$ cat src/rtl/bcd_countdown.sv
// BCD countdown timer with penalty deduction, pause/abort control and expiry flag.
// Count is held as DIGITS packed BCD digits; all arithmetic stays in BCD.
module bcd_countdown #(
    parameter int                    DIGITS     = 3,
    parameter logic [4*DIGITS-1:0]   RESET_TIME = 'h200
) (
    input  logic                  clk,
    input  logic                  reset,
    input  logic [4*DIGITS-1:0]   init_time,
    input  logic                  load,
    input  logic                  start,
    input  logic                  pause,
    input  logic                  abort,
    input  logic                  tick,
    input  logic                  penalty,
    input  logic [4*DIGITS-1:0]   penalty_time,
    output logic [4*DIGITS-1:0]   count,
    output logic                  running,
    output logic                  expired,
    output logic                  expire_pulse
);

    localparam int W = 4 * DIGITS;

    typedef enum logic [1:0] {
        S_IDLE,
        S_RUN,
        S_PAUSE,
        S_EXPIRED
    } state_t;

    state_t         r_state;
    logic [W-1:0]   r_count;
    logic           r_running;
    logic           r_expired;
    logic           r_expire_pulse;

    logic           w_tick_en;
    logic           w_pen_en;
    logic           w_update;
    logic           w_borrow;
    logic [W-1:0]   w_sub_amt;
    logic [W-1:0]   w_diff;
    logic [W-1:0]   w_next_count;
    logic           w_hit_zero;

    function automatic logic [W-1:0] bcd_clamp(input logic [W-1:0] v);
        logic [W-1:0] res;
        res = '0;
        for (int i = 0; i < DIGITS; i++) begin
            res[4*i +: 4] = (v[4*i +: 4] > 4'd9) ? 4'd9 : v[4*i +: 4];
        end
        return res;
    endfunction

    // Ripple BCD subtraction; 4-bit modular arithmetic is exact because every digit result lands in 0..9.
    function automatic logic [W:0] bcd_sub(input logic [W-1:0] a, input logic [W-1:0] b,
                                           input logic bin);
        logic [W-1:0] res;
        logic         br;
        logic         lt;
        logic [3:0]   ad;
        logic [3:0]   bd;
        res = '0;
        br  = bin;
        for (int i = 0; i < DIGITS; i++) begin
            ad = a[4*i +: 4];
            bd = b[4*i +: 4];
            lt = ({1'b0, ad} < ({1'b0, bd} + {4'd0, br}));
            res[4*i +: 4] = lt ? (ad + 4'd10 - bd - {3'd0, br}) : (ad - bd - {3'd0, br});
            br = lt;
        end
        return {br, res};
    endfunction

    always_comb begin
        w_tick_en = tick && (r_state == S_RUN);
        w_pen_en  = penalty && ((r_state == S_RUN) || (r_state == S_PAUSE));
        w_update  = w_tick_en || w_pen_en;
        // Out-of-range penalty digits are clamped so the subtractor never sees a non-BCD digit.
        w_sub_amt = w_pen_en ? bcd_clamp(penalty_time) : '0;
        {w_borrow, w_diff} = bcd_sub(r_count, w_sub_amt, w_tick_en);
        w_next_count = w_borrow ? '0 : w_diff;
        w_hit_zero   = w_update && (w_next_count == '0);
    end

    always_ff @(posedge clk or posedge reset) begin
        if (reset) begin
            r_state        <= S_IDLE;
            r_count        <= RESET_TIME;
            r_running      <= 1'b0;
            r_expired      <= 1'b0;
            r_expire_pulse <= 1'b0;
        end else begin
            r_expire_pulse <= 1'b0;
            if (load) begin
                r_state   <= S_IDLE;
                r_count   <= bcd_clamp(init_time);
                r_running <= 1'b0;
                r_expired <= 1'b0;
            end else begin
                case (r_state)
                    S_IDLE: begin
                        if (!abort && !pause && start && (r_count != '0)) begin
                            r_state   <= S_RUN;
                            r_running <= 1'b1;
                        end
                    end
                    S_RUN, S_PAUSE: begin
                        if (abort) begin
                            r_state   <= S_IDLE;
                            r_running <= 1'b0;
                        end else begin
                            if (w_update) begin
                                r_count <= w_next_count;
                            end
                            // Reaching zero wins over a simultaneous pause or start.
                            if (w_hit_zero) begin
                                r_state        <= S_EXPIRED;
                                r_running      <= 1'b0;
                                r_expired      <= 1'b1;
                                r_expire_pulse <= 1'b1;
                            end else if (pause) begin
                                r_state   <= S_PAUSE;
                                r_running <= 1'b0;
                            end else if (start) begin
                                r_state   <= S_RUN;
                                r_running <= 1'b1;
                            end
                        end
                    end
                    S_EXPIRED: begin
                        r_running <= 1'b0;
                        r_expired <= 1'b1;
                    end
                    default: begin
                        r_state   <= S_IDLE;
                        r_running <= 1'b0;
                        r_expired <= 1'b0;
                    end
                endcase
            end
        end
    end

    assign count        = r_count;
    assign running      = r_running;
    assign expired      = r_expired;
    assign expire_pulse = r_expire_pulse;

endmodule

$ cat config.mk
export PLATFORM = ihp-sg13g2
export DESIGN_NAME = bcd_countdown
export DESIGN_NICKNAME = d
export VERILOG_FILES = /design/src/rtl/bcd_countdown.sv
export SDC_FILE = /design/constraint.sdc
export NUM_CORES = 1
export LEC_CHECK = 0
export BUFFER_PORTS_ARGS = -buffer_cell sg13g2_buf_2
export CAP_MARGIN = 0
export CORE_MARGIN = 24
export CORE_UTILIZATION = 40
export CTS_BUF_LIST = sg13g2_buf_4 sg13g2_buf_8
export CTS_CLUSTER_DIAMETER = 30
export CTS_CLUSTER_SIZE = 8
export DETAILED_ROUTE_END_ITERATION = 16
export PLACE_DENSITY = 0.66
export SLEW_MARGIN = 20
export SYNTH_ARGS = -nofsm -noshare
export SYNTH_HDL_FRONTEND = slang
export SYNTH_SLANG_ARGS = --single-unit
$ cat constraint.sdc
create_clock -name clk -period 5.7 [get_ports clk]
set_input_delay 0 -clock clk [delete_from_list [all_inputs] [get_ports clk]]
set_output_delay 0 -clock clk [all_outputs]
set_load 0.1 [all_outputs]
$ cat ihp-sg13g2_excerpts/config.mk
# Some lines of ihp-sg13g2/config.mk
# The design's config.mk overrides what is set with ?=.
export DONT_USE_CELLS += \
sg13g2_lgcp_1 \
sg13g2_sighold \
sg13g2_slgcp_1 \
sg13g2_dfrbp_2
export CORE_MARGIN ?= 17.5
export PLACE_DENSITY ?= 0.65
export MIN_ROUTING_LAYER    ?= Metal2
export MAX_ROUTING_LAYER    ?= Metal5
$ cat ihp-sg13g2_excerpts/tech.lef
# Some lines of ihp-sg13g2/lef/sg13g2_tech.lef
LAYER Metal1
  TYPE ROUTING ;
  DIRECTION HORIZONTAL ;
  PITCH 0.42 ;
  WIDTH 0.16 ;
END Metal1
LAYER Metal2
  TYPE ROUTING ;
  DIRECTION VERTICAL ;
  PITCH 0.48 ;
  WIDTH 0.20 ;
END Metal2
LAYER Metal3
  TYPE ROUTING ;
  DIRECTION HORIZONTAL ;
  PITCH 0.42 ;
  WIDTH 0.20 ;
END Metal3
LAYER Metal4
  TYPE ROUTING ;
  DIRECTION VERTICAL ;
  PITCH 0.48 ;
  WIDTH 0.20 ;
END Metal4
LAYER Metal5
  TYPE ROUTING ;
  DIRECTION HORIZONTAL ;
  PITCH 0.42 ;
  WIDTH 0.20 ;
END Metal5
# Some lines of ihp-sg13g2/lef/sg13g2_stdcell.lef
SITE CoreSite
  CLASS CORE ;
  SIZE 0.48 BY 3.78 ;
END CoreSite
$ cat ihp-sg13g2_excerpts/setRC.tcl
# Some lines of ihp-sg13g2/setRC.tcl
# kohm/um and pF/um, for estimates until the routed wires are extracted.
set_layer_rc -layer Metal2 -resistance 2.53519E-03 -capacitance 1.69121E-04
set_layer_rc -layer Metal3 -resistance 1.54329E-03 -capacitance 1.82832E-04
set_layer_rc -layer Metal4 -resistance 6.31424E-04 -capacitance 1.66454E-04
set_layer_rc -layer Metal5 -resistance 6.84051E-04 -capacitance 8.57431E-05
set_wire_rc -signal -resistance 2.07259E-03 -capacitance 1.73072E-04
set_wire_rc -clock -resistance 2.48603E-03 -capacitance 1.44812E-04
$ cat ihp-sg13g2_excerpts/cells.lib
/* Excerpt of the cell library that the flow read, with its values unchanged. It holds, for a
   selection of cell families, the type with the most total area after synthesis of run 1. Some
   cells of the worst setup path after layout of run 1 are included. Some of that path's arcs have
   their delay table, with only the index points near the path's slews and loads. Where several
   tables fit an arc's edges, the slowest sets its delay; tables that set no delay on this path are
   left out. Everything else is left out. */
/* ihp-sg13g2/lib/sg13g2_stdcell_typ_1p20V_25C.lib */
library (sg13g2_stdcell_typ_1p20V_25C) {
  delay_model : table_lookup;
  capacitive_load_unit (1,pf);
  leakage_power_unit : "1pW";
  time_unit : "1ns";
  voltage_unit : "1V";
  input_threshold_pct_fall : 50;
  input_threshold_pct_rise : 50;
  nom_temperature : 25;
  nom_voltage : 1.2;
  output_threshold_pct_fall : 50;
  output_threshold_pct_rise : 50;
  slew_lower_threshold_pct_fall : 20;
  slew_lower_threshold_pct_rise : 20;
  slew_upper_threshold_pct_fall : 80;
  slew_upper_threshold_pct_rise : 80;
  operating_conditions (sg13g2_stdcell_typ_1p20V_25C) {
    process : 1;
    temperature : 25;
    voltage : 1.2;
  }
  lu_table_template (TIMING_DELAY_7x7ds1) {
    variable_1 : input_net_transition;
    variable_2 : total_output_net_capacitance;
  }
  cell (sg13g2_a21oi_1) {
    area : 9.072;
    cell_leakage_power : 114.477;
    pin (Y) {
      direction : "output";
      function : "!((A1*A2)+B1)";
      timing () {
        related_pin : "B1";
        timing_sense : negative_unate;
        timing_type : combinational;
        when : "(A1 * !A2)";
        cell_fall (TIMING_DELAY_7x7ds1) {
          index_1 ("0.0186, 0.0966, 0.174");
          index_2 ("0.001, 0.0234");
          values ( \
            "0.0222611, 0.0743531", \
            "0.0440485, 0.120523", \
            "0.0556424, 0.155019" \
          );
        }
      }
    }
    pin (A1) {
      direction : "input";
      capacitance : 0.00301392;
    }
    pin (A2) {
      direction : "input";
      capacitance : 0.00304949;
    }
    pin (B1) {
      direction : "input";
      capacitance : 0.00287829;
    }
  }
  cell (sg13g2_buf_1) {
    area : 7.2576;
    pin (X) {
      direction : "output";
      function : "A";
      timing () {
        related_pin : "A";
        timing_sense : positive_unate;
        timing_type : combinational;
        cell_rise (TIMING_DELAY_7x7ds1) {
          index_1 ("0.0186, 0.0966, 0.174, 0.3294, 0.6408");
          index_2 ("0.0234, 0.039");
          values ( \
            "0.115315, 0.158891", \
            "0.149228, 0.192875", \
            "0.170779, 0.214343", \
            "0.202704, 0.246186", \
            "0.249008, 0.292117" \
          );
        }
      }
    }
    pin (A) {
      direction : "input";
      capacitance : 0.00226339;
    }
  }
  cell (sg13g2_dfrbpq_1) {
    area : 48.9888;
    cell_leakage_power : 510.516;
    pin (Q) {
      direction : "output";
      function : "IQ";
    }
    pin (CLK) {
      direction : "input";
      capacitance : 0.00276968;
    }
    pin (D) {
      direction : "input";
      capacitance : 0.00141962;
    }
    pin (RESET_B) {
      direction : "input";
      capacitance : 0.00508666;
    }
    ff (IQ,IQN) {
      clear : "RESET_B'";
      clocked_on : "CLK";
      next_state : "D";
    }
  }
  cell (sg13g2_nand2_1) {
    area : 7.2576;
    pin (Y) {
      direction : "output";
      function : "!(A*B)";
      timing () {
        related_pin : "A";
        timing_sense : negative_unate;
        timing_type : combinational;
        cell_fall (TIMING_DELAY_7x7ds1) {
          index_1 ("0.0966, 0.174, 0.3294");
          index_2 ("0.001, 0.0234");
          values ( \
            "0.0529312, 0.165599", \
            "0.0657727, 0.201198", \
            "0.083334, 0.257155" \
          );
        }
      }
    }
    pin (A) {
      direction : "input";
      capacitance : 0.00288593;
    }
    pin (B) {
      direction : "input";
      capacitance : 0.00297812;
    }
  }
  cell (sg13g2_nor3_2) {
    area : 16.3296;
    pin (Y) {
      direction : "output";
      function : "!(A+B+C)";
      timing () {
        related_pin : "C";
        timing_sense : negative_unate;
        timing_type : combinational;
        cell_fall (TIMING_DELAY_7x7ds1) {
          index_1 ("0.3294, 0.6408");
          index_2 ("0.001, 0.0468");
          values ( \
            "0.0677191, 0.208145", \
            "0.0840272, 0.283749" \
          );
        }
      }
    }
    pin (A) {
      direction : "input";
      capacitance : 0.00575969;
    }
    pin (B) {
      direction : "input";
      capacitance : 0.0057518;
    }
    pin (C) {
      direction : "input";
      capacitance : 0.00557185;
    }
  }
  cell (sg13g2_o21ai_1) {
    area : 9.072;
    cell_leakage_power : 126.64;
    pin (Y) {
      direction : "output";
      function : "!((A1+A2)*B1)";
    }
    pin (A1) {
      direction : "input";
      capacitance : 0.00337155;
    }
    pin (A2) {
      direction : "input";
      capacitance : 0.0033406;
    }
    pin (B1) {
      direction : "input";
      capacitance : 0.00320963;
    }
  }
  cell (sg13g2_xnor2_1) {
    area : 14.5152;
    cell_leakage_power : 194.767;
    pin (Y) {
      direction : "output";
      function : "!(A^B)";
    }
    pin (A) {
      direction : "input";
      capacitance : 0.00562179;
    }
    pin (B) {
      direction : "input";
      capacitance : 0.00508831;
    }
  }
}
---- Yosys cells after proc, flatten, opt, wreduce, memory -nomap -nowiden ----
Cells that the tools add are included.
storage, ports and cells
  output and inout bits ................... 15
  bits in registers ....................... 17
  bits of input ports ..................... 32
  word-level logic and storage cells ...... 95
operators by class
  eq/ne operators ......................... 8
  mux-type cells .......................... 36
  reductions and logical operators ........ 22
  add/sub/neg operators ................... 15
  magnitude comparators ................... 9
operator list
  kind                                                  number
  two-way mux 12 bit                                    6
  two-way mux 4 bit                                     8
  greater-than comparator 4 bit, second input constant  6
  subtractor 4 x 1 -> 4 bit                             5
  subtractor 4 bit                                      5
  adder 4 x 1 -> 5 bit                                  3
  less-than comparator 4 x 5 -> 1 bit                   3
  two-way mux 1 bit                                     13
  logical NOT 12 bit                                    1
  two-way mux 2 bit                                     6
  nonzero test 12 bit                                   1
  != test 3 bit, second input constant                  3
  AND reduction 3 bit                                   3
  adder 4 bit, second input constant                    2
  logical AND 1 bit                                     6
  != test 6 bit, second input constant                  1
  nonzero test 3 bit                                    2
  equality test 2 bit, second input constant            2
  case mux 2 bit (2 select lines)                       1
  nonzero test 2 bit                                    2
  case mux 1 bit (3 select lines)                       1
  equality test 2 x 1 -> 1 bit, second input constant   1
  logical NOT 1 bit                                     2
  logical NOT 2 bit                                     1
  other kinds (5)                                       6

---- Depth between registers and ports, before layout ----
Gate-level depths: netlist of run 1.
  word-level depth ........................ 17
  depth in mapped cells ................... 19

---- Worst setup path after synthesis of run 1 ----
Ideal clock, no wire load.
  kind .................................... reg-to-reg
  from .................................... register r_count[0], in the netlist count[0]
  to ...................................... register r_state[1]
  period minus slack after synthesis ...... 2.799 ns
  data required time ...................... 5.575 ns
  stages on the path, launching flop included .. 18
  arrival ................................. 2.674 ns
  setup slack ............................. 2.901 ns
  path through ............................ dfrbpq_1 > buf_1 > o21ai_1 > nand2_1 > a221oi_1 > a221oi_1 > or3_1 > a221oi_1 > nor3_2 > or4_1 > buf_4 > mux2_1 > a221oi_1 > a21oi_2 > o21ai_1 > buf_2 > a21o_1 > nand3_1
between the ends
  cells in the longest elaborated chain, start to end .. 12
  elaborated cells on any way between the ends .. 27
  classes of those cells .................. add/sub (10); order compare (3); eq/ne (2); mux (7); reduce/logical (5)
RTL lines
  element                              RTL line  text
  start: declaration                   33        logic [W-1:0] r_count;
  start signal: assignment             98        r_count <= bcd_clamp(init_time);
  start signal: assignment             115       r_count <= w_next_count;
  less-than comparator 4 x 5 -> 1 bit  69        lt = ({1'b0, ad} < ({1'b0, bd} + {4'd0, br}));
  adder 4 x 1 -> 5 bit                 69
  less-than comparator 4 x 5 -> 1 bit  69
  adder 4 x 1 -> 5 bit                 69
  less-than comparator 4 x 5 -> 1 bit  69
  two-way mux 12 bit                   83        w_next_count = w_borrow ? '0 : w_diff;
  logical NOT 12 bit                   84        w_hit_zero = w_update && (w_next_count == '0);
  logical AND 1 bit                    84
  two-way mux 2 bit                    118       if (w_hit_zero) begin
  two-way mux 2 bit                    110       if (abort) begin
  case mux 2 bit (2 select lines)      102       case (r_state)
  two-way mux 2 bit                    96        if (load) begin
  end signal: assignment               97        r_state <= S_IDLE;
  end signal: assignment               111       r_state <= S_IDLE;
  end signal: assignment               119       r_state <= S_EXPIRED;
  end: declaration                     32        state_t r_state;
Parallel ways exist; a longest one is shown, timed or not.
A chain may end at the register's enable or synchronous reset.

---- Final worst setup path of run 1 ----
  from .................................... register r_state[1]
  to ...................................... register r_state[1]
between the ends
  cells in the longest elaborated chain, start to end .. 17
  elaborated cells on any way between the ends .. 38
  classes of those cells .................. add/sub (13); order compare (3); eq/ne (4); mux (8); reduce/logical (10)
RTL lines
  element                                                                     RTL line     text
  start signal: assignment                                                    89           r_state <= S_IDLE;
  start signal: assignment                                                    97
  start signal: assignment                                                    105          r_state <= S_RUN;
  equality test 2 x 1 -> 1 bit / equality test 2 bit (equally long branches)  77, 78, 102
  logical OR 1 bit                                                            78           w_pen_en = penalty && ((r_state == S_RUN) || (r_state == S_PAUSE));
  logical AND 1 bit                                                           78
  two-way mux 12 bit                                                          81           w_sub_amt = w_pen_en ? bcd_clamp(penalty_time) : '0;
  adder 4 x 1 -> 5 bit                                                        69
  less-than comparator 4 x 5 -> 1 bit                                         69
  adder 4 x 1 -> 5 bit                                                        69
  less-than comparator 4 x 5 -> 1 bit                                         69
  adder 4 x 1 -> 5 bit                                                        69
  less-than comparator 4 x 5 -> 1 bit                                         69
  two-way mux 12 bit                                                          83
  logical NOT 12 bit                                                          84
  logical AND 1 bit                                                           84
  two-way mux 2 bit                                                           118
  two-way mux 2 bit                                                           110
  case mux 2 bit (2 select lines)                                             102
  two-way mux 2 bit                                                           96
Parallel ways exist; a longest one is shown, timed or not.

---- Cells and area after synthesis of run 1, for the excerpt's cell types ----
instances and area
  cell type         number  total area (um^2)
  dfrbpq_1          17      832.8
  o21ai_1           50      453.6
  a21oi_1           37      335.7
  xnor2_1           22      319.3
  nand2_1           43      312.1
  buf_1             38      275.8
  nor3_2            2       32.7
  other types (26)  265     2692.2
  total             474     5254.1

---- Cell delays on the worst setup path of the routed design of run 1 ----
Extracted parasitics: loads include the wires, and delays are computed at the effective capacitance, not at the whole load.
launch
  kind .................................... reg-to-reg
  clock arrival at the launching flip-flop .. 0.1888 ns
arcs
  cell type  arc       edges         input wire delay (ns)  slew at the input (ns)  load capacitance (pF)  cell delay (ns)
  dfrbpq_1   CLK -> Q  rise -> rise  0.0000                 0.0363                  0.0200                 0.2201
  xor2_1     A -> X    rise -> rise  0.0001                 0.0884                  0.0211                 0.2243
  and2_1     B -> X    rise -> rise  0.0002                 0.1974                  0.0179                 0.1809
  buf_1      A -> X    rise -> rise  0.0002                 0.0850                  0.0342                 0.1738
  nand2_1    A -> Y    rise -> fall  0.0003                 0.1449                  0.0083                 0.1022
  a221oi_1   B1 -> Y   fall -> rise  0.0001                 0.0771                  0.0186                 0.2754
  nor4_1     A -> Y    rise -> fall  0.0002                 0.2889                  0.0075                 0.1377
  a221oi_1   C1 -> Y   fall -> rise  0.0001                 0.0920                  0.0262                 0.2788
  nor3_2     C -> Y    rise -> fall  0.0003                 0.3792                  0.0165                 0.1210
  nor4_2     A -> Y    fall -> rise  0.0003                 0.0913                  0.0306                 0.3124
  buf_1      A -> X    rise -> rise  0.0004                 0.3073                  0.0352                 0.2307
  a21oi_1    B1 -> Y   rise -> fall  0.0006                 0.1499                  0.0051                 0.0687
  nor4_1     A -> Y    fall -> rise  0.0000                 0.0563                  0.0047                 0.1718
  a221oi_1   B1 -> Y   rise -> fall  0.0001                 0.1402                  0.0110                 0.1400
  o21ai_1    A2 -> Y   fall -> rise  0.0002                 0.1133                  0.0285                 0.2941
  a21o_1     A1 -> X   rise -> rise  0.0005                 0.3052                  0.0040                 0.1836
  nand3_1    B -> Y    rise -> fall  0.0000                 0.0393                  0.0020                 0.0667
at the end point
  arrival ................................. 3.3743 ns
  data required time ...................... 5.7713 ns
  setup slack ............................. 2.3970 ns

==> results of run 1 <==
==> repair_timing <==
action	in CTS	in global routing
hold buffers	1	0
endpoints found under the hold margin	1	0
endpoints found under the setup margin	0	0
==> routing by layer <==
| layer | GRT usage | routed length [um] | vias up |
|---|---|---|---|
| Metal5 | 0 | 5 | - |
| Metal4 | 0.00189 | 766 | 2 |
| Metal3 | 0.102 | 5680 | 154 |
| Metal2 | 0.175 | 6760 | 1560 |
| Metal1 | - | - | 1762 |
==> registers in the layout, indices dropped and copies added, names as in the netlist <==
signal and count:
count 12, expired 1, running 1, r_state 2
expire_pulse 1
==> metrics by stage <==
step / cell area [um^2] / cells / setup slack (ns) / total power (W) / hold slack (ns)
after floorplan: 5250 / 474 / 2.90 / 0.000359 / 0.0994
after global placement: 5560 / 511 / 2.52 / 0.000410 / 0.203
after detailed placement: 5560 / 511 / 2.45 / 0.000412 / 0.197
after CTS: 5660 / 520 / 2.43 / 0.000475 / 0.0208
after global routing: 5660 / 520 / 2.04 / 0.000504 / 0.0298
final: 5660 / 520 / 2.40 / 0.000475 / 0.0237
==> how the worst max path moves through the flow <==
stage	depth (start not counted)	end	slack, ns	from
2_1_floorplan	17	r_state[1]	2.90	count[0]
3_5_place_dp	16	r_state[1]	2.45	r_state[0]
4_1_cts	16	expired	2.43	r_state[0]
5_1_grt	16	expired	2.04	r_state[1]
6_report	16	r_state[1]	2.40	r_state[1]
3_3_place_gp	16	r_state[1]	2.52	r_state[1]
==> Yosys cell counts, types with 3 or more instances <==
library cell | number | area share
sg13g2_a21o_1 | 14 | 0.034
sg13g2_a21oi_1 | 37 | 0.064
sg13g2_a221oi_1 | 20 | 0.055
sg13g2_a22oi_1 | 10 | 0.021
sg13g2_and2_1 | 8 | 0.014
sg13g2_and3_1 | 5 | 0.012
sg13g2_buf_1 | 38 | 0.052
sg13g2_dfrbpq_1 | 17 | 0.16
sg13g2_inv_1 | 32 | 0.033
sg13g2_mux2_1 | 10 | 0.035
sg13g2_nand2_1 | 43 | 0.059
sg13g2_nand2b_1 | 18 | 0.031
sg13g2_nand3_1 | 18 | 0.031
sg13g2_nand3b_1 | 3 | 0.0073
sg13g2_nand4_1 | 6 | 0.012
sg13g2_nor2_1 | 38 | 0.052
sg13g2_nor2b_1 | 15 | 0.026
sg13g2_nor3_1 | 24 | 0.041
sg13g2_nor4_1 | 13 | 0.027
sg13g2_o21ai_1 | 50 | 0.086
sg13g2_or2_1 | 6 | 0.010
sg13g2_or3_1 | 6 | 0.015
sg13g2_or4_1 | 4 | 0.011
sg13g2_xnor2_1 | 22 | 0.061
sg13g2_xor2_1 | 5 | 0.014
==> tightest hold or removal path: stages <==
cell,delay [ns]
sg13g2_buf_2,0.06
sg13g2_nand2b_1,0.04
sg13g2_a221oi_1,0.08
==> logic make-up (layout without fill, tap and decap cells) <==
group	Yosys count	in the layout
AND/OR/NAND/NOR	213	213
AO/OA/AOI/OAI	132	132
buffers and inverters	75	121
multiplexers	10	10
flip-flops	17	17
XOR/XNOR	27	27
==> power groups by stage <==
| stage | Sequential, W | Clock (W) | Combinational (W) |
|---|---|---|---|
| 3_3_place_gp | 0.000196 | 0 | 0.000214 |
| 4_1_cts | 0.000194 | 0.0000634 | 0.000217 |
| 3_5_place_dp | 0.000196 | 0 | 0.000216 |
| 2_1_floorplan | 0.000228 | 0 | 0.000131 |
| 6_report | 0.000194 | 0.0000629 | 0.000218 |
| 5_1_grt | 0.000197 | 0.0000688 | 0.000238 |
==> cell type report <==
class	count	area [um^2]	share of cell area
clock buffers	5	72.6	0.0128
repair buffers	81	680	0.120
flip-flops and latches	17	833	0.147
multi-input cells	382	3890	0.686
clock inverters	3	16.3	0.00288
inverters	32	174	0.0308
==> reports/results.ini, run 1 <==
[run_status]
status = complete, no violations

[power_and_ir_drop]
power.switching_w = 0.000192
internal-power_w = 0.000283
p_leak_nw = 440
switching_share = 0.404
p_per_cell_area_nw_per_um2 = 83.9
max-vdd-ir-drop_mv = 1.29
share_seq_of_total_power = 0.409
p_comb_frac = 0.459
clock_power_share = 0.132

[sta]
timing_max_transition_violations_final = 0
report.final.hold_viol_count = 0
layout_worst_path_cycle_share = 0.579
worst-slew-pin-transition_ns = 0.379
finalSetupViolCount = 0
drv_fanout = 0
fin_setup_tns_ns = 0
maximum_clock_rate_mhz = 303
grt_setup_unrepaired = false
clock_skew_ns = 0.00209
final_period_minus_worst_setup_slack_ns = 3.30
timing.max_slew.rel_slack = 0.849

[synthesis]
yosys.area_share.xor_xnor = 0.0746
syn-mean-instance-area_um2 = 11.1
dominantRegCellSynth = sg13g2_dfrbpq_1
post_synth_mux_area_share = 0.0345
synth_comb_area_leader = simple AND/OR/NAND/NOR gates
synth-warning-count = 1
synthesis.instances = 474
yosys.cell_types.count = 33
synth_compound_gate_area_share = 0.263
post_synth_instance_area_um2 = 5250
synthSimpleGateAreaFrac = 0.368
synth.yosys.seq_area_share = 0.159
synth.ff_latch_count = 17
syn-num-nets = 506

[floorplanning]
placeableCoreArea_um2 = 12500
num_io_pins = 47
chipWidth_um = 163
floorplan.rows = 29
initial_core_util = 0.420
die_h_um = 163
floorplan.die_area_um2 = 26400
total_number_of_tap_cells = 0

[finish]
final_common_cell = sg13g2_o21ai_1
leading_cell_types_in_the_layout_fill_and_taps_excluded = 50 x sg13g2_o21ai_1, 46 x sg13g2_buf_2, 43 x sg13g2_nand2_1
drive_above_1_share = 0.108
inserted_diodes = 0
final_nets = 551
fillCellCount = 841
finalCoreUtilization = 0.452
area_delta_synth_final_pct = 7.77

[cts]
tritoncts = built
clkTransAtPathRegs_ns = 0.04
cts_max_path_buffers = 2
post_cts_resize_count = 0
htree_levels = 2
numCtsBuffers = 5
clock_tree.root_cell = sg13g2_buf_4
tritoncts_num_sinks = 17
clk-insertion-delay-late_ns = 0.19
post_cts.repair.setup_buffers = 0

[run]
maxCapViolations = 0

[setup_path]
regToRegSetupSlack_ns = 2.40
timing.rr.start = r_state[1]
crit_path_frequent_cell = sg13g2_a221oi_1
crit_buf_inv = 2
timing.critical_path.max_delay_family = compound AO/OA/AOI/OAI gates
worstPathRequired_ns = 5.77
rr_worst_depth = 16
crit_path_end_kind = register
critPathLaunchType = register
timing.critical_path.cells = xor2_1, and2_1, buf_1, nand2_1, a221oi_1, nor4_1, a221oi_1, nor3_2, nor4_2, buf_1, a21oi_1, nor4_1, a221oi_1, o21ai_1, a21o_1, nand3_1
worst-endpoint-arrival_ns = 3.37
timing.setup.critical_path_class = register to register
critical-path-max-stage-delay_ns = 0.31
timing.rr.end = r_state[1]
timing.critical_path.slowest_stage_cell = sg13g2_nor4_2
critical_path.max_fanout = 8

[worst_hold_path]
worst_hold_startpoint = init_time[10]
hold_path_class = primary input to register
worstHoldPathCells = 3
hold_end = count[10]

[drt]
wl_per_cell_um = 25.4
antenna_violating_nets_post_route = 0
vias_per_cell = 6.69
dr.pass1.iters = 5
vias = 3478
dr.first_iter.drc_count = 355
drt_drc_violations_left = 0
route.final.wire_length_um = 13200

[placed_design]
place_hpwl_um = 10800
io_buffers = 46
globalplace.congestion = 0.513

[global_route]
first_global_vias = 3388
antenna_found_initial = 0
gr-usage-all-layers = 0.0674
maximum_number_of_pins_on_one_net_before_global_route_repair = 9
grt-ovfl-total = 0
grt_first_pass_wirelength_um = 21100

No activity file was read; power rests on OpenSTA's default activity.
==> run 2, diff against run 1 <==
- PLACE_DENSITY: 0.66 -> 0.68
- clock period: 5.7 -> 2.75 ns (I/O delays scaled with it)
==> run 2 against run 1 <==
  * The flow now finishes with violations (setup timing)
  * Wire length increased by 10%
  * Critical path depth increased by 3
  * First-iteration DRC count increased by 16%
  * Flip-flop and latch count unchanged
  * Clock power increased by 110%
  * Global-route usage increased by 0.43 points
  * Combinational power increased by 140%
  * Cell count increased by 14%
  * Hold slack got worse by 0.012 ns
  * Via count increased by 14%
  * Sequential share of layout area decreased by 1.8 points
  * Fmax increased by 12%
  * Critical path type unchanged
  * Largest cell class unchanged
==> reports/results.ini, run 2 (synthesis gave the netlist of run 1 again) <==
[drt]
maxUsedRoutingLayer = Metal5
drt-metal2-wl_um = 7300
route.final.wire_length_um = 14600
vias = 3950
wl_per_cell_um = 24.6
antenna_violating_nets_post_route = 0
dr.pass1.iters = 5
routed-wl-metal3_um = 6200
metal4WireLength_um = 1070
dr.first_iter.drc_count = 413
drt_drc_violations_left = 0
vias_per_cell = 6.66

[finish]
flip_flop_count_of_the_largest_register_after_layout = 12
sequential_cell_area_um2 = 840
final_nets = 624
area_delta_synth_final_pct = 23.5
leading_cell_types_in_the_layout_fill_and_taps_excluded = 92 x sg13g2_buf_1, 54 x sg13g2_buf_2, 50 x sg13g2_o21ai_1
final_common_cell = sg13g2_buf_1
drive_above_1_share = 0.165
inserted_diodes = 0
multi_input_comb_area_um2 = 4020
finalCoreUtilization = 0.518
fillCellCount = 778
final-instance-count-excl-fill = 593

[cts]
clock_tree.root_cell = sg13g2_buf_4
clkTransAtPathRegs_ns = 0.04
tritoncts = built
clk-insertion-delay-late_ns = 0.19
numCtsBuffers = 5
tritoncts_num_sinks = 17
htree_levels = 2
cts_max_path_buffers = 2

[sta]
grt_setup_unrepaired = true
report.final.hold_viol_count = 0
timing_max_transition_violations_final = 0
drv_fanout = 0
timing.max_slew.rel_slack = 0.876
final_period_minus_worst_setup_slack_ns = 2.94
worst_case_setup_margin_in_the_final_layout_ns = -0.195
worst-slew-pin-transition_ns = 0.311
layout_worst_path_cycle_share = 1.07
maximum_clock_rate_mhz = 340
finalSetupViolCount = 16
clock_skew_ns = 0.00390

[setup_path]
rr_worst_depth = 19
timing.rr.end = expired
critPathLaunchType = register
worstPathRequired_ns = 2.82
timing.rr.start = r_state[1]
regToRegSetupSlack_ns = -0.19
worst-endpoint-arrival_ns = 3.02
crit_path_end_kind = register
timing.setup.critical_path_class = register to register
critical_path.max_fanout = 6

[floorplanning]
total_number_of_tap_cells = 0
floorplan.rows = 29
chipWidth_um = 163
placeableCoreArea_um2 = 12500
num_io_pins = 47
die_h_um = 163
floorplan.die_area_um2 = 26400
initial_core_util = 0.420

[power_and_ir_drop]
max-vdd-ir-drop_mv = 1.96
p_per_cell_area_nw_per_um2 = 163
design_power_total_w = 0.00106
p_leak_nw = 403

[global_route]
first_global_vias = 3613
maximum_number_of_pins_on_one_net_before_global_route_repair = 9
gr-usage-all-layers = 0.0717
grt_first_pass_wirelength_um = 22600
antenna_found_initial = 0
grt-ovfl-total = 0

[run_status]
status = finished, violations left
violated_checks = setup timing

[worst_hold_path]
hold_end = count[11]
hold_path_class = primary input to register
worstHoldPathCells = 3
worst_hold_startpoint = init_time[11]

[placed_design]
dp_cells = 541
io_buffers = 46
globalplace.congestion = 0.537
place_hpwl_um = 11000
setup_slack_at_placement_ns = -0.194

[run]
maxCapViolations = 0

## run 2: per-stage QoR
stage | setup TNS (ns) | instance area (um^2) | hold WS, ns
after floorplan | 0 | 5260 | 0.0994
after global placement | -0.407 | 5800 | 0.153
after detailed placement | -1.63 | 5800 | 0.153
after CTS | -0.00852 | 6240 | 0.0148
after global routing | -5.39 | 6490 | 0.0235
final | -2.28 | 6490 | 0.0113
## run 2: layout make-up
type                            count  area share
Clock buffer                        5      0.0112
Clock inverter                      3     0.00252
Inverter                           32      0.0268
Multi-Input combinational cell    382       0.620
Sequential cell                    17       0.129
Timing Repair Buffer              154       0.210
## run 2: worst max path at each step
stage / depth (start not counted) / to / slack, ns / start
final: 19 / expired / -0.19 / r_state[1]
after global routing: 19 / expired / -0.40 / r_state[1]
after CTS: 16 / count[5] / -0.009 / r_state[1]
after detailed placement: 16 / count[5] / -0.19 / r_state[1]
after global placement: 18 / count[5] / -0.12 / r_state[1]
after floorplan: 17 / r_state[1] / 0.08 / count[0]
## run 2: what timing repair did
action | 4_1_cts | 5_1_grt
resized for setup | 18 | 22
endpoints found under the hold margin | 1 | 0
hold buffers | 1 | 0
setup buffers | 33 | 14
pin swaps | 28 | 31
setup endpoints to repair | 16 | 17
## run 2: critical path, stage by stage (launching register included)
cell,delay (ns)
sg13g2_dfrbpq_2,0.20
sg13g2_nand3b_1,0.16
sg13g2_buf_2,0.13
sg13g2_nor2_2,0.06
sg13g2_a21oi_2,0.07
sg13g2_a221oi_1,0.31
sg13g2_buf_1,0.16
sg13g2_nor3_2,0.06
sg13g2_buf_2,0.09
sg13g2_o21ai_1,0.22
sg13g2_nor2_2,0.12
sg13g2_or4_1,0.29
sg13g2_buf_1,0.11
sg13g2_mux2_1,0.14
sg13g2_nand4_1,0.11
sg13g2_a221oi_1,0.18
sg13g2_o21ai_1,0.14
sg13g2_buf_4,0.12
sg13g2_o21ai_1,0.10
sg13g2_and2_1,0.10
## run 2: power breakdown
part	switching, W	internal [W]	total [W]
Sequential	0.0000321	0.000369	0.000401
Combinational	0.000337	0.000187	0.000524
Clock	0.0000604	0.0000700	0.000131
## run 2: layer usage
metal / global-route usage / vias up
Metal5: 0 / -
Metal4: 0.000344 / 2
Metal3: 0.108 / 205
Metal2: 0.187 / 1820
Metal1: - / 1923
==> run 3, diff against run 2 <==
- CORE_UTILIZATION: 40 -> 50
- PLACE_DENSITY: 0.68 -> 0.81
==> run 3 against run 2 <==
  * The run still ends with setup timing unresolved
  * Register-to-register slack better by 0.15 ns
  * Total power is 3.4% lower
  * Cell count is 3.2% lower
  * Fmax is 5.3% higher
  * Via count is 1.6% lower
  * Global-route usage is 0.77 points higher
  * Non-clock buffer count is 19 lower
  * Hold slack hardly changed
  * Critical path type unchanged
  * Largest cell class unchanged
  * Highest routed layer unchanged
==> reports/results.ini, run 3 (synthesis gave the netlist of run 1 again) <==
[sta]
timing.max_slew.rel_slack = 0.870
finalHoldWorstSlack_ns = 0.0109
timing_max_transition_violations_final = 0
maximum_clock_rate_mhz = 358
clock_skew_ns = 0.00432
layout_worst_path_cycle_share = 1.02
grt_setup_unrepaired = true
worst_case_setup_margin_in_the_final_layout_ns = -0.0467
final_period_minus_worst_setup_slack_ns = 2.80
drv_fanout = 0
worst-slew-pin-transition_ns = 0.325
finalSetupViolCount = 6
report.final.hold_viol_count = 0

[floorplanning]
num_io_pins = 47
floorplan.rows = 26
die_h_um = 151
total_number_of_tap_cells = 0
floorplan.die_area_um2 = 22700
placeableCoreArea_um2 = 10000
chipWidth_um = 151
initial_core_util = 0.523

[finish]
leading_cell_types_in_the_layout_fill_and_taps_excluded = 75 x sg13g2_buf_1, 56 x sg13g2_buf_2, 50 x sg13g2_o21ai_1
inserted_diodes = 0
area_delta_synth_final_pct = 18.6
fillCellCount = 567
flip_flop_count_of_the_largest_register_after_layout = 12
final_common_cell = sg13g2_buf_1
final-instance-count-excl-fill = 574
final_nets = 605
drive_above_1_share = 0.152

[drt]
routed-wl-metal3_um = 5770
dr.first_iter.drc_count = 467
drt-metal2-wl_um = 7110
vias = 3888
dr.pass1.iters = 5
wl_per_cell_um = 24.2
vias_per_cell = 6.77
route.final.wire_length_um = 13900
antenna_violating_nets_post_route = 0
drt_drc_violations_left = 0
metal4WireLength_um = 1000

[power_and_ir_drop]
max-vdd-ir-drop_mv = 1.70
share_seq_of_total_power = 0.392
p_leak_nw = 268
p_comb_frac = 0.480
p_per_cell_area_nw_per_um2 = 164
internal-power_w = 0.000606
clock_power_share = 0.128
switching_share = 0.406
power.switching_w = 0.000415

[setup_path]
critical_path.max_fanout = 6
timing.setup.critical_path_class = register to register
crit_path_end_kind = register
timing.rr.start = r_state[0]
critPathLaunchType = register
worstPathRequired_ns = 2.82
worst_setup_path_startpoint = r_state[0]
worst-endpoint-arrival_ns = 2.87

[placed_design]
place_hpwl_um = 10700
globalplace.congestion = 0.514
io_buffers = 46
dp_cells = 535

[worst_hold_path]
hold_path_class = primary input to register
worst_hold_startpoint = init_time[11]

[global_route]
antenna_found_initial = 0
grt_first_pass_wirelength_um = 21200
maximum_number_of_pins_on_one_net_before_global_route_repair = 9
grt-ovfl-total = 0
gr-usage-all-layers = 0.0793
first_global_vias = 3422

[run_status]
violated_checks = setup timing
status = finished, violations left

[cts]
tritoncts_num_sinks = 17
tritoncts = built
clkTransAtPathRegs_ns = 0.04
clk-insertion-delay-late_ns = 0.18
htree_levels = 2
clock_tree.root_cell = sg13g2_buf_4
cts_max_path_buffers = 2
numCtsBuffers = 5
holdBufCountCts = 0

[run]
maxCapViolations = 0

run 3: per-stage QoR:
stage	area [um^2]	util	power [W]	setup WS, ns	TNS (ns)
after floorplan	5260	-	0.000746	0.0751	0
after global placement	5740	0.572	0.000850	0.0311	0
after detailed placement	5740	0.572	0.000859	-0.0766	-0.468
after CTS	5930	0.590	0.000995	0.00868	0
after global routing	6230	0.620	0.00108	-0.274	-3.25
final	6230	0.620	0.00102	-0.0467	-0.185
run 3: timing repair:
action	4_1_cts	5_1_grt
pin swaps	7	30
cloned	0	0
resized for setup	0	27
setup buffers	12	20
setup endpoints to repair	15	17
run 3: power by group through the flow:
stage / Sequential (W) / Combinational [W] / Clock, W
finish: 0.000400 / 0.000489 / 0.000131
global route: 0.000405 / 0.000530 / 0.000143
CTS: 0.000399 / 0.000465 / 0.000132
detailed placement: 0.000403 / 0.000456 / 0
global placement: 0.000402 / 0.000448 / 0
floorplan: 0.000474 / 0.000272 / 0
run 3: final timing paths:
| kind | end | slack (ns) | cells after the start |
|---|---|---|---|
| worst max-delay path | expired | -0.05 | 18 |
| worst min-delay path | count[11] | 0.01 | 3 |
| worst max register to register | expired | -0.05 | 18 |
| worst min register to register | count[0] | 0.36 | 2 |
| max in group asynchronous | count[5] | 2.32 | 3 |
| min in group asynchronous | r_state[0] | 0.11 | 2 |
run 3: critical path: stages, from the launching register on:
cell	delay (ns)
sg13g2_dfrbpq_2	0.21
sg13g2_xor2_1	0.21
sg13g2_and2_1	0.16
sg13g2_nand2_1	0.08
sg13g2_a221oi_1	0.22
sg13g2_buf_1	0.13
sg13g2_nor3_2	0.06
sg13g2_buf_1	0.09
sg13g2_o21ai_1	0.20
sg13g2_nor2_2	0.11
sg13g2_or4_1	0.28
sg13g2_buf_2	0.11
sg13g2_mux2_1	0.13
sg13g2_nand4_1	0.08
sg13g2_a221oi_1	0.16
sg13g2_o21ai_1	0.12
sg13g2_buf_2	0.12
sg13g2_o21ai_1	0.10
sg13g2_and2_1	0.10
run 3: per-layer routing:
metal	vias to the layer above	GRT usage	share of wire
Metal1	1878	-	-
Metal3	222	0.116	0.41
Metal2	1782	0.211	0.51
Metal5	-	0	0.0019
Metal4	6	0.00144	0.072
run 3: area by class of cell:
cell class	count	area, um^2	share of cell area
Sequential cell	17	840	0.135
Timing Repair Buffer	135	1160	0.186
Inverter	32	174	0.0280
Clock buffer	5	72.6	0.0116
Multi-Input combinational cell	382	3970	0.637
Clock inverter	3	16.3	0.00262
